### src/rtl/can_rx_if.sv
// Receive-side result bundle of can_rx: decoded frame fields, status pulses,
// ACK request and busy flag.
interface can_rx_if;
    logic [10:0] rx_id;
    logic        rx_rtr;
    logic [3:0]  rx_dlc;
    logic [31:0] rx_data;
    logic        rx_valid;
    logic        rx_error;
    logic [2:0]  error_code;
    logic        ack_out;
    logic        busy;

    modport master (
        output rx_id, rx_rtr, rx_dlc, rx_data, rx_valid, rx_error,
               error_code, ack_out, busy
    );

    modport slave (
        input rx_id, rx_rtr, rx_dlc, rx_data, rx_valid, rx_error,
              error_code, ack_out, busy
    );
endinterface

### src/rtl/can_rx.sv
// CAN 2.0A receiver: bus integration, destuffing, standard frame parsing, CRC-15 check.
// Optional acceptance filter on rx_id == address enabled by `define CAN_RX_FILTER_EN.
module can_rx #(
    parameter int MAX_BYTES = 4,
    parameter int IDLE_BITS = 11
) (
    input  logic        clk,
    input  logic        RESET,
    input  logic        CAN_RX,
    input  logic [10:0] address,
    can_rx_if.master    rx
);
    localparam int IW = $clog2(IDLE_BITS + 1);

    typedef enum logic [3:0] {
        ST_INTEGRATE, ST_IDLE, ST_ARB, ST_CTRL, ST_DATA, ST_CRC,
        ST_CRC_DELIM, ST_ACK_SLOT, ST_ACK_DELIM, ST_EOF
    } state_t;

    state_t      state;
    logic        s;
    logic [IW-1:0] idle_cnt;
    logic [2:0]  stuff_cnt;
    logic        stuff_last;
    logic [14:0] crc;
    logic [14:0] crc_rx;
    logic [5:0]  bit_cnt;
    logic [10:0] id_sh;
    logic        rtr_r;
    logic [3:0]  dlc_r;
    logic [31:0] data_sh;

    logic        destuff, is_stuff, err, filter_ok;
    logic [2:0]  err_code;
    logic [3:0]  dlc_full;
    logic [14:0] crc_nxt;
    logic [31:0] data_aligned;

    function automatic logic [14:0] crc_step(input logic [14:0] c, input logic b);
        crc_step = {c[13:0], 1'b0} ^ ((b ^ c[14]) ? 15'h4599 : 15'h0000);
    endfunction

`ifdef CAN_RX_FILTER_EN
    assign filter_ok = (id_sh == address);
`else
    logic unused_address;
    assign filter_ok      = 1'b1;
    assign unused_address = ^address;
`endif

    assign destuff  = (state == ST_ARB) || (state == ST_CTRL) ||
                      (state == ST_DATA) || (state == ST_CRC);
    assign is_stuff = destuff && (stuff_cnt == 3'd5);
    assign dlc_full = {dlc_r[2:0], s};
    assign crc_nxt  = crc_step(crc, s);

    // A stuff-bit violation masks every field check of the same bit.
    always_comb begin
        err      = 1'b0;
        err_code = 3'd0;
        if (is_stuff && (s == stuff_last)) begin
            err      = 1'b1;
            err_code = 3'd1;
        end else if (!is_stuff) begin
            case (state)
                ST_CTRL: begin
                    if (bit_cnt == 6'd0 && s) begin
                        err      = 1'b1;
                        err_code = 3'd4;
                    end else if (bit_cnt == 6'd5 && dlc_full > 4'(MAX_BYTES)) begin
                        err      = 1'b1;
                        err_code = 3'd2;
                    end
                end
                ST_CRC_DELIM: begin
                    if (!s) begin
                        err      = 1'b1;
                        err_code = 3'd2;
                    end else if (crc_rx != crc) begin
                        err      = 1'b1;
                        err_code = 3'd3;
                    end
                end
                ST_ACK_DELIM, ST_EOF: begin
                    if (!s) begin
                        err      = 1'b1;
                        err_code = 3'd2;
                    end
                end
                default: ;
            endcase
        end
    end

    // Data bits arrive right-justified in data_sh; byte0 goes to [31:24].
    always_comb begin
        case (dlc_r)
            4'd0:    data_aligned = 32'h0;
            4'd1:    data_aligned = {data_sh[7:0], 24'h0};
            4'd2:    data_aligned = {data_sh[15:0], 16'h0};
            4'd3:    data_aligned = {data_sh[23:0], 8'h0};
            default: data_aligned = data_sh;
        endcase
    end

    always_ff @(posedge clk) begin
        if (RESET) begin
            state         <= ST_INTEGRATE;
            s             <= 1'b1;
            idle_cnt      <= '0;
            stuff_cnt     <= 3'd0;
            stuff_last    <= 1'b0;
            crc           <= 15'h0;
            crc_rx        <= 15'h0;
            bit_cnt       <= 6'd0;
            id_sh         <= 11'h0;
            rtr_r         <= 1'b0;
            dlc_r         <= 4'h0;
            data_sh       <= 32'h0;
            rx.rx_id      <= 11'h0;
            rx.rx_rtr     <= 1'b0;
            rx.rx_dlc     <= 4'h0;
            rx.rx_data    <= 32'h0;
            rx.rx_valid   <= 1'b0;
            rx.rx_error   <= 1'b0;
            rx.error_code <= 3'd0;
            rx.ack_out    <= 1'b0;
            rx.busy       <= 1'b0;
        end else begin
            s           <= CAN_RX;
            rx.rx_valid <= 1'b0;
            rx.rx_error <= 1'b0;
            if (err) begin
                rx.rx_error   <= 1'b1;
                rx.error_code <= err_code;
                rx.busy       <= 1'b0;
                rx.ack_out    <= 1'b0;
                idle_cnt      <= '0;
                state         <= ST_INTEGRATE;
            end else begin
                if (destuff) begin
                    if (is_stuff || s != stuff_last) begin
                        stuff_cnt  <= 3'd1;
                        stuff_last <= s;
                    end else begin
                        stuff_cnt <= stuff_cnt + 3'd1;
                    end
                end
                case (state)
                    ST_INTEGRATE: begin
                        if (!s) begin
                            idle_cnt <= '0;
                        end else if (idle_cnt == IW'(IDLE_BITS - 1)) begin
                            idle_cnt <= '0;
                            state    <= ST_IDLE;
                        end else begin
                            idle_cnt <= idle_cnt + 1'b1;
                        end
                    end
                    ST_IDLE: begin
                        if (!s) begin
                            rx.busy    <= 1'b1;
                            stuff_cnt  <= 3'd1;
                            stuff_last <= 1'b0;
                            crc        <= crc_step(15'h0, s);
                            bit_cnt    <= 6'd0;
                            id_sh      <= 11'h0;
                            rtr_r      <= 1'b0;
                            dlc_r      <= 4'h0;
                            data_sh    <= 32'h0;
                            state      <= ST_ARB;
                        end
                    end
                    ST_ARB: if (!is_stuff) begin
                        crc <= crc_nxt;
                        if (bit_cnt < 6'd11) begin
                            id_sh   <= {id_sh[9:0], s};
                            bit_cnt <= bit_cnt + 6'd1;
                        end else begin
                            rtr_r   <= s;
                            bit_cnt <= 6'd0;
                            state   <= ST_CTRL;
                        end
                    end
                    ST_CTRL: if (!is_stuff) begin
                        crc <= crc_nxt;
                        if (bit_cnt >= 6'd2) dlc_r <= dlc_full;
                        if (bit_cnt == 6'd5) begin
                            bit_cnt <= 6'd0;
                            state   <= (rtr_r || dlc_full == 4'd0) ? ST_CRC : ST_DATA;
                        end else begin
                            bit_cnt <= bit_cnt + 6'd1;
                        end
                    end
                    ST_DATA: if (!is_stuff) begin
                        crc     <= crc_nxt;
                        data_sh <= {data_sh[30:0], s};
                        if (bit_cnt == {dlc_r[2:0], 3'b000} - 6'd1) begin
                            bit_cnt <= 6'd0;
                            state   <= ST_CRC;
                        end else begin
                            bit_cnt <= bit_cnt + 6'd1;
                        end
                    end
                    ST_CRC: if (!is_stuff) begin
                        crc_rx <= {crc_rx[13:0], s};
                        if (bit_cnt == 6'd14) begin
                            bit_cnt <= 6'd0;
                            state   <= ST_CRC_DELIM;
                        end else begin
                            bit_cnt <= bit_cnt + 6'd1;
                        end
                    end
                    ST_CRC_DELIM: begin
                        rx.ack_out <= filter_ok;
                        state      <= ST_ACK_SLOT;
                    end
                    ST_ACK_SLOT: begin
                        rx.ack_out <= 1'b0;
                        state      <= ST_ACK_DELIM;
                    end
                    ST_ACK_DELIM: begin
                        bit_cnt <= 6'd0;
                        state   <= ST_EOF;
                    end
                    ST_EOF: begin
                        if (bit_cnt == 6'd6) begin
                            rx.busy <= 1'b0;
                            state   <= ST_IDLE;
                            if (filter_ok) begin
                                rx.rx_valid <= 1'b1;
                                rx.rx_id    <= id_sh;
                                rx.rx_rtr   <= rtr_r;
                                rx.rx_dlc   <= dlc_r;
                                rx.rx_data  <= data_aligned;
                            end
                        end else begin
                            bit_cnt <= bit_cnt + 6'd1;
                        end
                    end
                    default: state <= ST_INTEGRATE;
                endcase
            end
        end
    end
endmodule

### src/flat_wrapper.sv
// flat-port wrapper written by rule: the top's interface ports become plain ports
module can_rx_flat 
#(
    parameter int MAX_BYTES = 4,
    parameter int IDLE_BITS = 11
)
  (clk, RESET, CAN_RX, address, rx_rx_id, rx_rx_rtr, rx_rx_dlc, rx_rx_data, rx_rx_valid, rx_rx_error, rx_error_code, rx_ack_out, rx_busy);
  can_rx_if rx_i ();
  input  logic clk;
  input  logic RESET;
  input  logic CAN_RX;
  input  logic [10:0] address;
  output wire logic [$bits(rx_i.rx_id)-1:0] rx_rx_id;
  output wire logic [$bits(rx_i.rx_rtr)-1:0] rx_rx_rtr;
  output wire logic [$bits(rx_i.rx_dlc)-1:0] rx_rx_dlc;
  output wire logic [$bits(rx_i.rx_data)-1:0] rx_rx_data;
  output wire logic [$bits(rx_i.rx_valid)-1:0] rx_rx_valid;
  output wire logic [$bits(rx_i.rx_error)-1:0] rx_rx_error;
  output wire logic [$bits(rx_i.error_code)-1:0] rx_error_code;
  output wire logic [$bits(rx_i.ack_out)-1:0] rx_ack_out;
  output wire logic [$bits(rx_i.busy)-1:0] rx_busy;
  assign rx_rx_id = rx_i.rx_id;
  assign rx_rx_rtr = rx_i.rx_rtr;
  assign rx_rx_dlc = rx_i.rx_dlc;
  assign rx_rx_data = rx_i.rx_data;
  assign rx_rx_valid = rx_i.rx_valid;
  assign rx_rx_error = rx_i.rx_error;
  assign rx_error_code = rx_i.error_code;
  assign rx_ack_out = rx_i.ack_out;
  assign rx_busy = rx_i.busy;
  can_rx #(.MAX_BYTES(MAX_BYTES), .IDLE_BITS(IDLE_BITS)) u_core (.clk(clk), .RESET(RESET), .CAN_RX(CAN_RX), .address(address), .rx(rx_i));
endmodule
### config.mk
export PLATFORM = ihp-sg13g2
export DESIGN_NAME = can_rx_flat
export DESIGN_NICKNAME = d
export VERILOG_FILES = /design/src/rtl/can_rx_if.sv /design/src/rtl/can_rx.sv /design/src/flat_wrapper.sv
export SDC_FILE = /design/constraint.sdc
export NUM_CORES = 1
export LEC_CHECK = 0
export BUFFER_PORTS_ARGS = -buffer_cell sg13g2_buf_4
export CAP_MARGIN = 20
export CORE_UTILIZATION = 55
export CTS_BUF_LIST = sg13g2_buf_8
export CTS_CLUSTER_SIZE = 6
export DETAILED_ROUTE_END_ITERATION = 8
export MAX_ROUTING_LAYER = Metal4
export PLACE_DENSITY = 0.84
export SYNTH_ARGS = -nofsm -noshare
export SYNTH_HDL_FRONTEND = slang
export SYNTH_SLANG_ARGS = --single-unit
### constraint.sdc
create_clock -name clk -period 3.7 [get_ports clk]
set_input_delay 0.37 -clock clk [delete_from_list [all_inputs] [get_ports clk]]
set_output_delay 0.37 -clock clk [all_outputs]
set_load 0.005 [all_outputs]
==> flow_summary.toml, run 1 <==
[timing]
setup_ws_ns = 1.28
period_share_pct = 65.4
setup_viol = 0
final-max-slew-violation-count = 0
fmax_mhz = 413
period_needed_ns = 2.42
worst_pin_slew_ns = 0.354
hold_violations = 0
tns_ns = 0
relSlewSlack_pct = 85.9
fin_skew_ns = 0.0115
rsz0062_at_grt = "false"
fanout_violations = 1

[route]
detail_route.drc_violations = 0
ant_nets = 0
via_per_inst = 5.84
drt_iter0_markers = 523
dr.pass1.iters = 5
routed_wl_um = 25900
wl_metal2_um = 13900
dr_wl_metal4_um = 1230
metal3WireLength_um = 10800
wire_per_inst_um = 21.8
num_vias = 6933

[worst_setup_path]
r2r-start = "u_core.state[2]"
rr_endpoint = "u_core.rx.rx_data[23]"
critPathKind = "flip-flop to flip-flop"
reg2reg_slack_ns = 1.28
cp.required_ns = 3.87
reg2reg_depth = 11
crit_start = "u_core.state[2]"
worst_setup_path_start_kind = "flip-flop"
arrival_ns = 2.59
cp_max_fo = 8
cp-end-kind = "flip-flop"
crit_end = "u_core.rx.rx_data[23]"

[hold_path]
hold_class = "input port to flip-flop"

[floorplanning]
coreArea_mm2 = 0.0267
nWellTaps = 0
fp-row-count = 43
ios = 69
dieHeight_um = 200
die_area_mm2 = 0.0398
die_x_um = 200
start_util_pct = 55.8

[clock_network]
postCtsSetupBuffers = 0
insertion_delay_ns = 0.31
cts_buffer_depth = 3
cts_hold_buf = 0
clkSlewWorstSetupHoldPaths_ns = 0.03
cts_tree = "built"
root_buffer = "buf_8"
cts_buffers = 49
htreeDepth = 5
ctsResizeCount = 0
clock-sinks = 152

[cells_and_area]
mostFrequentLayoutCells = "dfrbpq_1, tiehi, nand2_1"
fill_cells = 1289
num-nets-final = 1195
multiInputGateArea_mm2 = 0.00646
drive_above_1_share_pct = 10.3
seqCellArea_mm2 = 0.00745
diodes = 0
area_growth_pct = 18.7

[synthesis]
muxShareOfSynthArea_pct = 2.44
yosys_warnings = 1
synth_cells = 935
synth-xor-area-share_pct = 2.92
yosys.cell_types.count = 37
synth_comb_area_leader = "simple AND/OR/NAND/NOR gates"
postSynthAreaPerCell_um2 = 15.9
synth-seq-cells = 152
synth_area_mm2 = 0.0149
synthSimpleGateAreaFrac_pct = 24.7
seq_area_frac_synth_pct = 50.0
synth_top_flop_cell = "dfrbpq_1"
synth_compound_area_share_pct = 13.3

[placed_design]
pre_cts_slack_ns = 1.32
place_hpwl_um = 19500
place_congestion = 0.611
port_buffers = 57

[global_routing]
overflow = 0
antenna_found_initial = 0
grt_pass1_vias = 7024
grt_usage_pct = 12.4
grt_pass1_wl_um = 42600
grt_start_max_net_pins = 17

[power_and_ir_drop]
powerDensity_mw_per_mm2 = 246
ir_drop_v = 0.00412
p_leak_uw = 0.661

[run_status]
violations = "fanout limit"
status = "complete, but fails checks"

[job]
drv_cap = 0
kinds of logic after synthesis:
group                     Yosys count
DFF                               152
xor gates and xnor gates           30
buffers and inverters             106
AOI/OAI and AO/OA                 205
and+or+nand+nor                   421
other                               1
muxes                              20
routing by layer:
layer | GRT usage (%) | share of wire [%] | up-vias
Metal1 | - | - | 3666
Metal4 | 0.479 | 4.8 | 0
Metal5 | - | 0 | -
Metal3 | 13.5 | 42 | 205
Metal2 | 23.0 | 54 | 3062
where the power goes:
group / internal, uW / switching (uW) / total (uW)
clock: 974 / 500 / 1470
combinational: 204 / 315 / 518
sequential: 2320 / 32.5 / 2350
total: 3500 / 847 / 4340
worst max-delay path, cell delays in order, from the launching register on:
cell,delay [ns]
dfrbpq_1,0.27
xor2_1,0.22
nand3b_1,0.24
nand4_1,0.19
nand2b_1,0.13
nor4_2,0.33
buf_1,0.22
buf_1,0.16
buf_1,0.17
buf_1,0.19
nor2_1,0.07
nor3_1,0.11
synth_stat cells, drive strengths merged (3+ instances only):
| master | number | area [um2] |
|---|---|---|
| xnor2 | 20 | 290 |
| a21oi | 123 | 1120 |
| mux2 | 20 | 363 |
| nand3 | 60 | 544 |
| xor2 | 10 | 145 |
| nor2b | 18 | 167 |
| nor2 | 56 | 425 |
| nand2 | 129 | 940 |
| a22oi | 36 | 391 |
| or3 | 4 | 50.8 |
| or2 | 7 | 63.5 |
| nand4 | 10 | 109 |
| nand3b | 7 | 88.9 |
| nand2b | 51 | 468 |
| a21o | 11 | 140 |
| and3 | 3 | 38.1 |
| nor4 | 13 | 185 |
| inv | 14 | 76.2 |
| o21ai | 33 | 299 |
| dfrbpq | 152 | 7450 |
| and2 | 32 | 290 |
| nor3 | 28 | 269 |
| buf | 92 | 911 |
final cells by class:
type                       instances  area share, %
timing repair buffer             136           7.93
clock buffer                      49           6.54
tie                              152           6.24
inverter                          14          0.431
clock inverter                     8          0.246
sequential                       152           42.1
multi-input combinational        676           36.5
worst min-delay path by stage:
stage | startpoint | endpoint | cells after the start
after CTS | RESET | u_core.crc_rx[13] | 2
final | RESET | u_core.crc_rx[13] | 2
after detailed placement | u_core.rx.rx_data[7] | u_core.rx.rx_data[7] | 2
after global routing | RESET | u_core.crc_rx[12] | 2
after global placement | u_core.rx.rx_data[7] | u_core.rx.rx_data[7] | 2
after floorplan | u_core.id_sh[10] | u_core.rx.rx_id[10] | 2
per-stage QoR:
step	hold slack [ns]	std cells	power (uW)	utilization, %	area, um2
detailed placement	0.297	1130	2880	61.8	16500
floorplan	0.273	1086	2810	-	16000
global route	0.176	1187	4510	66.3	17700
finish	0.223	1187	4340	66.3	17700
global placement	0.292	1130	2870	61.8	16500
CTS	0.207	1187	4350	66.3	17700
sequential cells by signal, indices dropped and copies added, names as in the netlist, 6 cells and up:
| signal | count |
|---|---|
| u_core.crc | 15 |
| u_core.id_sh | 11 |
| u_core.rx.rx_id | 11 |
| u_core.bit_cnt | 6 |
| u_core.rx.rx_data | 32 |
| u_core.crc_rx | 15 |
| u_core.data_sh | 32 |
(Power assumes the default switching activity.)
==> run 2, diff against run 1 <==
- ABC_AREA: default -> 1
- clock period: 3.7 -> 2.4 ns (I/O delays scaled with it)
==> run 2 against run 1 <==
Effect of this change: the flow still finishes with violations (fanout limit); critical path type unchanged; wire length increased by 3.9%; power grew 92%; cell count grew 9.4%; sequential cell count did not move; clock skew rose by 0.0017 ns; via count rose by 1.9%; critical endpoint is now u_core.rx.rx_data[14]; critical path depth is 4 higher; maximum frequency rose by 15%; hold slack got worse by 0.14 ns; cell area grew 1.8%.
==> flow_summary.toml, run 2 <==
[run_status]
status = "complete, but fails checks"
violations = "fanout limit"

[timing]
final-max-slew-violation-count = 0
fanout_violations = 1
holdWs_ns = 0.0785
fin_skew_ns = 0.0133
worst_pin_slew_ns = 0.531
rsz0062_at_grt = "false"
fmax_mhz = 474
tns_ns = 0
hold_violations = 0
period_share_pct = 87.8
relSlewSlack_pct = 78.8
period_needed_ns = 2.11
setup_viol = 0

[worst_setup_path]
worst_path_max_delay_cell = "dfrbpq_1"
crit_path_max_incr_delay_ns = 0.22
arrival_ns = 2.28
cp_max_fo = 8
cp_cell_sequence = "inv_8 -> nand2_2 -> o21ai_1 -> nand2_2 -> nor2b_2 -> inv_8 -> nand2_2 -> nand2_2 -> inv_4 -> nand2_2 -> nor2b_2 -> buf_1 -> buf_1 -> nor2_1 -> nor3_1"
cp-end-kind = "flip-flop"
worst_setup_path_start_kind = "flip-flop"
cpMostUsedCell = "nand2_2"
cp.required_ns = 2.57
critPathKind = "flip-flop to flip-flop"

[cells_and_area]
area_growth_pct = 18.3
final_common_cell = "nor2_1"
fill_cells = 1328
diodes = 0
top_regs = "u_core.data_sh (32), u_core.rx.rx_data (32)"
final_area_mm2 = 0.0180
instances_no_fill = 1299
multiInputGateArea_mm2 = 0.00632
drive_above_1_share_pct = 11.1
num-nets-final = 1307
seqCellArea_mm2 = 0.00745
mostFrequentLayoutCells = "nor2_1, nand2_1, dfrbpq_1, tiehi, a21oi_1"

[global_routing]
grt_start_max_net_pins = 17
grt_usage_pct = 12.7
grt_pass1_vias = 7204
antenna_found_initial = 0
grt_pass1_wl_um = 44200
overflow = 0

[synthesis]
synth_area_mm2 = 0.0152
yosys.cell_types.count = 34
synth_top_flop_cell = "dfrbpq_1"
synth_top_cell_area_share_pct = 48.9
postSynthAreaPerCell_um2 = 14.8
synth-seq-cells = 152
synth_cells = 1025
netlist_top_cells_count = "nor2_1, nand2_1, dfrbpq_1"
seq_area_frac_synth_pct = 48.9
synthTopCellsByArea = "dfrbpq_1, nor2_1, nand2_1"
yosysMostFrequentCell = "nor2_1"
yosys_warnings = 1
yosysTopAreaCell = "dfrbpq_1"

[clock_network]
cts_buffers = 49
clock-sinks = 152
insertion_delay_ns = 0.31
postCtsSetupBuffers = 0
root_buffer = "buf_8"
ctsResizeCount = 0
cts_tree = "built"
cts_hold_buf = 0
cts_buffer_depth = 3
clkSlewWorstSetupHoldPaths_ns = 0.03
htreeDepth = 5

[placed_design]
place_congestion = 0.572
port_buffers = 57
place_hpwl_um = 20500
placed_cells = 1242
place_area_mm2 = 0.0168

[route]
ant_nets = 0
detail_route.drc_violations = 0
wire_per_inst_um = 20.7
routed_wl_um = 26900
metal3WireLength_um = 11200
wl_metal2_um = 14800
via_per_inst = 5.44
dr.pass1.iters = 5
drt_iter0_markers = 323
num_vias = 7068
dr_wl_metal4_um = 839

[power_and_ir_drop]
p_total_uw = 8360
ir_drop_v = 0.0146
p_leak_uw = 0.663
powerDensity_mw_per_mm2 = 464

[floorplanning]
die_area_mm2 = 0.0405
ios = 69
coreArea_mm2 = 0.0269
die_x_um = 201
nWellTaps = 0
fp-row-count = 43
dieHeight_um = 201
start_util_pct = 56.5

[job]
drv_cap = 0

[hold_path]
hold_class = "input port to flip-flop"
[run 2: changes by cell type after synthesis, sizes merged, moves of 15 or more]
| cell | previous run | this run |
|---|---|---|
| a21oi | 123 | 92 |
| mux2 | 20 | 0 |
| nor2b | 18 | 43 |
| nand3 | 60 | 22 |
| nand2 | 129 | 174 |
| nand2b | 51 | 30 |
| nor2 | 56 | 176 |
| and2 | 32 | 3 |
| nand4 | 10 | 25 |
| buf | 92 | 75 |
| inv | 14 | 78 |
| a22oi | 36 | 16 |
| nor3 | 28 | 51 |
[run 2: worst paths after layout]
| path | from | endpoint | slack, ns | depth (start not counted) |
|---|---|---|---|---|
| setup / recovery | u_core.state[2] | u_core.rx.rx_data[14] | 0.29 | 15 |
| hold / removal | RESET | u_core.rx.error_code[0] | 0.08 | 2 |
| setup reg to reg | u_core.state[2] | u_core.rx.rx_data[14] | 0.29 | 15 |
| hold reg to reg | u_core.crc_rx[14] | u_core.crc_rx[14] | 0.29 | 2 |
[run 2: power breakdown]
group	switching, uW	total, uW	internal, uW
clock	796	2300	1500
combinational	1040	1710	668
sequential	318	4350	4040
total	2150	8360	6210
[run 2: metrics by stage]
stage	util (%)	worst slack, ns
after global routing	66.9	0.132
after global placement	62.4	0.408
final	66.9	0.292
after CTS	66.9	0.295
after floorplan	-	0.838
after detailed placement	62.4	0.316
[run 2: metal layers]
metal	track usage [%]	vias to the layer above	share of wire, %
Metal5	-	-	0
Metal4	0.320	0	3.1
Metal3	13.9	143	42
Metal2	23.5	3099	55
Metal1	-	3826	-
[run 2: layout make-up]
| type | count | share of cell area [%] |
|---|---|---|
| Sequential cell | 152 | 41.4 |
| Tie cell | 152 | 6.13 |
| Timing Repair Buffer | 141 | 8.00 |
| Inverter | 78 | 2.70 |
| Multi-Input combinational cell | 719 | 35.1 |
| Clock inverter | 8 | 0.242 |
| Clock buffer | 49 | 6.42 |
[run 2: logic make-up after synthesis]
kind of cell | count (synthesis) | share of synthesized area, %
compound gates | 160 | 10.1
xor+xnor | 27 | 2.58
buf+inv | 153 | 9.44
flops | 152 | 48.9
other cells | 1 | 0.0477
simple gates | 532 | 28.9
[run 2: worst max-delay path: cells and delay by family, from the launching register on]
| kind | cells | cell delay [ns] |
|---|---|---|
| compound gates | 1 | 0.18 |
| flops | 1 | 0.22 |
| buf+inv | 5 | 0.55 |
| simple gates | 9 | 1.04 |
==> run 3, diff against run 2 <==
- ABC_AREA: 1 -> default
- SKIP_LAST_GASP: default -> 1
==> run 3 against run 2 <==
Effect of this change: the flow still finishes with violations (fanout limit); sequential share of layout area increased by 0.59 points; clock-buffer cell count unchanged; largest cell class unchanged; clock skew decreased by 0.0051 ns; utilization decreased by 0.37 points; clock power about the same; setup slack improved by 0.15 ns.
==> flow_summary.toml, run 3 (synthesized netlist as in run 1, its figures left out) <==
[power_and_ir_drop]
switching_power_uw = 1320
swShare_pct = 19.7
p_int_uw = 5390
p_total_uw = 6710
powerDensity_mw_per_mm2 = 378
pwr-share-clk_pct = 34.0
p_leak_uw = 0.658
comb_power_share_pct = 11.8
seqPwrFrac_pct = 54.1
ir_drop_v = 0.00763

[run_status]
violations = "fanout limit"
status = "complete, but fails checks"

[timing]
worst_pin_slew_ns = 0.412
period_share_pct = 81.7
holdWs_ns = 0.122
period_needed_ns = 1.96
hold_violations = 0
setup_viol = 0
fin_skew_ns = 0.00820
fmax_mhz = 510
relSlewSlack_pct = 83.6
fanout_violations = 1
tns_ns = 0
final-max-slew-violation-count = 0
rsz0062_at_grt = "false"

[worst_setup_path]
worst_setup_path_start_kind = "flip-flop"
reg2reg_slack_ns = 0.44
cp_cell_sequence = "xor2_1 -> nand3b_1 -> buf_1 -> buf_1 -> a22oi_1 -> nor2_2 -> nand4_1 -> buf_1 -> mux2_1"
critPathKind = "flip-flop to flip-flop"
arrival_ns = 2.15
cp-end-kind = "flip-flop"
cp_max_fo = 8
cpMostUsedCell = "buf_1"
worst_path_max_delay_cell = "nand4_1"
crit_path_max_incr_delay_ns = 0.39
reg2reg_depth = 9
crit_buf_inv = 3
cp.required_ns = 2.58
cp_top_family = "simple AND/OR/NAND/NOR gates"
r2r-start = "u_core.state[2]"
cp_num_cells = 9
rr_endpoint = "u_core.crc[5]"

[cells_and_area]
num-nets-final = 1203
drive_above_1_share_pct = 10.2
area_growth_pct = 19.1
diodes = 0
mostFrequentLayoutCells = "dfrbpq_1, tiehi, nand2_1"
final_area_mm2 = 0.0177
top_regs = "u_core.data_sh (32), u_core.rx.rx_data (32)"

[global_routing]
grt_usage_pct = 12.5
overflow = 0
antenna_found_initial = 0
grt_pass1_vias = 7113
grt_pass1_wl_um = 43000
grt_start_max_net_pins = 17

[clock_network]
ctsResizeCount = 0
cts_buffer_depth = 3
cts_hold_buf = 0
root_buffer = "buf_8"
cts_tree = "built"
cts_buffers = 49
insertion_delay_ns = 0.31
htreeDepth = 5
clock-sinks = 152
clkSlewWorstSetupHoldPaths_ns = 0.03
postCtsSetupBuffers = 0

[hold_path]
whs_path_depth = 2
hold_class = "input port to flip-flop"
worstHoldStart = "CAN_RX"
min_to = "u_core.s"

[floorplanning]
ios = 69
coreArea_mm2 = 0.0267
fp-row-count = 43
dieHeight_um = 200
start_util_pct = 55.8
die_x_um = 200
die_area_mm2 = 0.0398
nWellTaps = 0

[route]
via_per_inst = 5.78
wire_per_inst_um = 21.9
ant_nets = 0
dr.pass1.iters = 5
drt_iter0_markers = 532
detail_route.drc_violations = 0
routed_wl_um = 26100
num_vias = 6909

[placed_design]
place_hpwl_um = 19700
place_area_mm2 = 0.0165
port_buffers = 57
place_congestion = 0.608

[job]
drv_cap = 0
==> run 3: cell types whose count changed in the layout (fill, tap and decap cells not counted), moves of 23 or more <==
cell     delta
inv_1      -54
a21oi_1    +32
nor2b_1    -23
and2_1     +29
nand2_1    -40
nor2_1    -121
nand3_1    +38
==> run 3: worst max path at each step <==
stage                               start               endpoint  slack (ns)
after floorplan             u_core.crc[6]        u_core.dlc_r[0]        0.96
after global placement    u_core.state[1]  u_core.rx.rx_data[15]        0.53
after detailed placement  u_core.state[2]  u_core.rx.rx_data[18]        0.47
after CTS                 u_core.state[1]  u_core.rx.rx_data[19]        0.44
after global routing      u_core.state[1]  u_core.rx.rx_data[19]        0.24
final                     u_core.state[2]          u_core.crc[5]        0.44
==> run 3: layout make-up <==
type	count	area, um2
multi-input combinational	676	6460
inverter	14	76.2
sequential	152	7450
clock buffer	49	1160
timing repair buffer	144	1470
tie	152	1100
fill	1288	8940
clock inverter	8	43.5
==> run 3: worst register-to-register path: stages, from the launching register on <==
cell	delay, ns
dfrbpq_1	0.28
xor2_1	0.16
nand3b_1	0.11
buf_1	0.12
buf_1	0.17
a22oi_1	0.12
nor2_2	0.11
nand4_1	0.39
buf_1	0.22
mux2_1	0.16
==> run 3: layer usage <==
metal   vias to the layer above  wire [um]  global-route usage (%)  part of all wire, %
Metal1                     3658          -                       -                    -
Metal3                      169      11100                    13.5                   42
Metal4                        0       1010                   0.423                  3.8
Metal5                        -          0                       -                    0
Metal2                     3082      14100                    23.3                   54
==> run 3: stage by stage <==
stage          instances  setup WS (ns)  util [%]
3_5_place_dp        1138          0.468      62.0
2_1_floorplan       1086          0.963         -
4_1_cts             1195          0.436      66.5
3_3_place_gp        1138          0.528      62.0
6_report            1195          0.438      66.5
5_1_grt             1195          0.238      66.5
==> run 3: power groups by stage <==
| stage | clock (uW) | sequential [uW] | combinational [uW] |
|---|---|---|---|
| 5_1_grt | 2420 | 3640 | 876 |
| 6_report | 2280 | 3630 | 793 |
| 3_3_place_gp | 0 | 3660 | 758 |
| 2_1_floorplan | 0 | 3640 | 700 |
| 3_5_place_dp | 0 | 3660 | 774 |
| 4_1_cts | 2310 | 3630 | 780 |
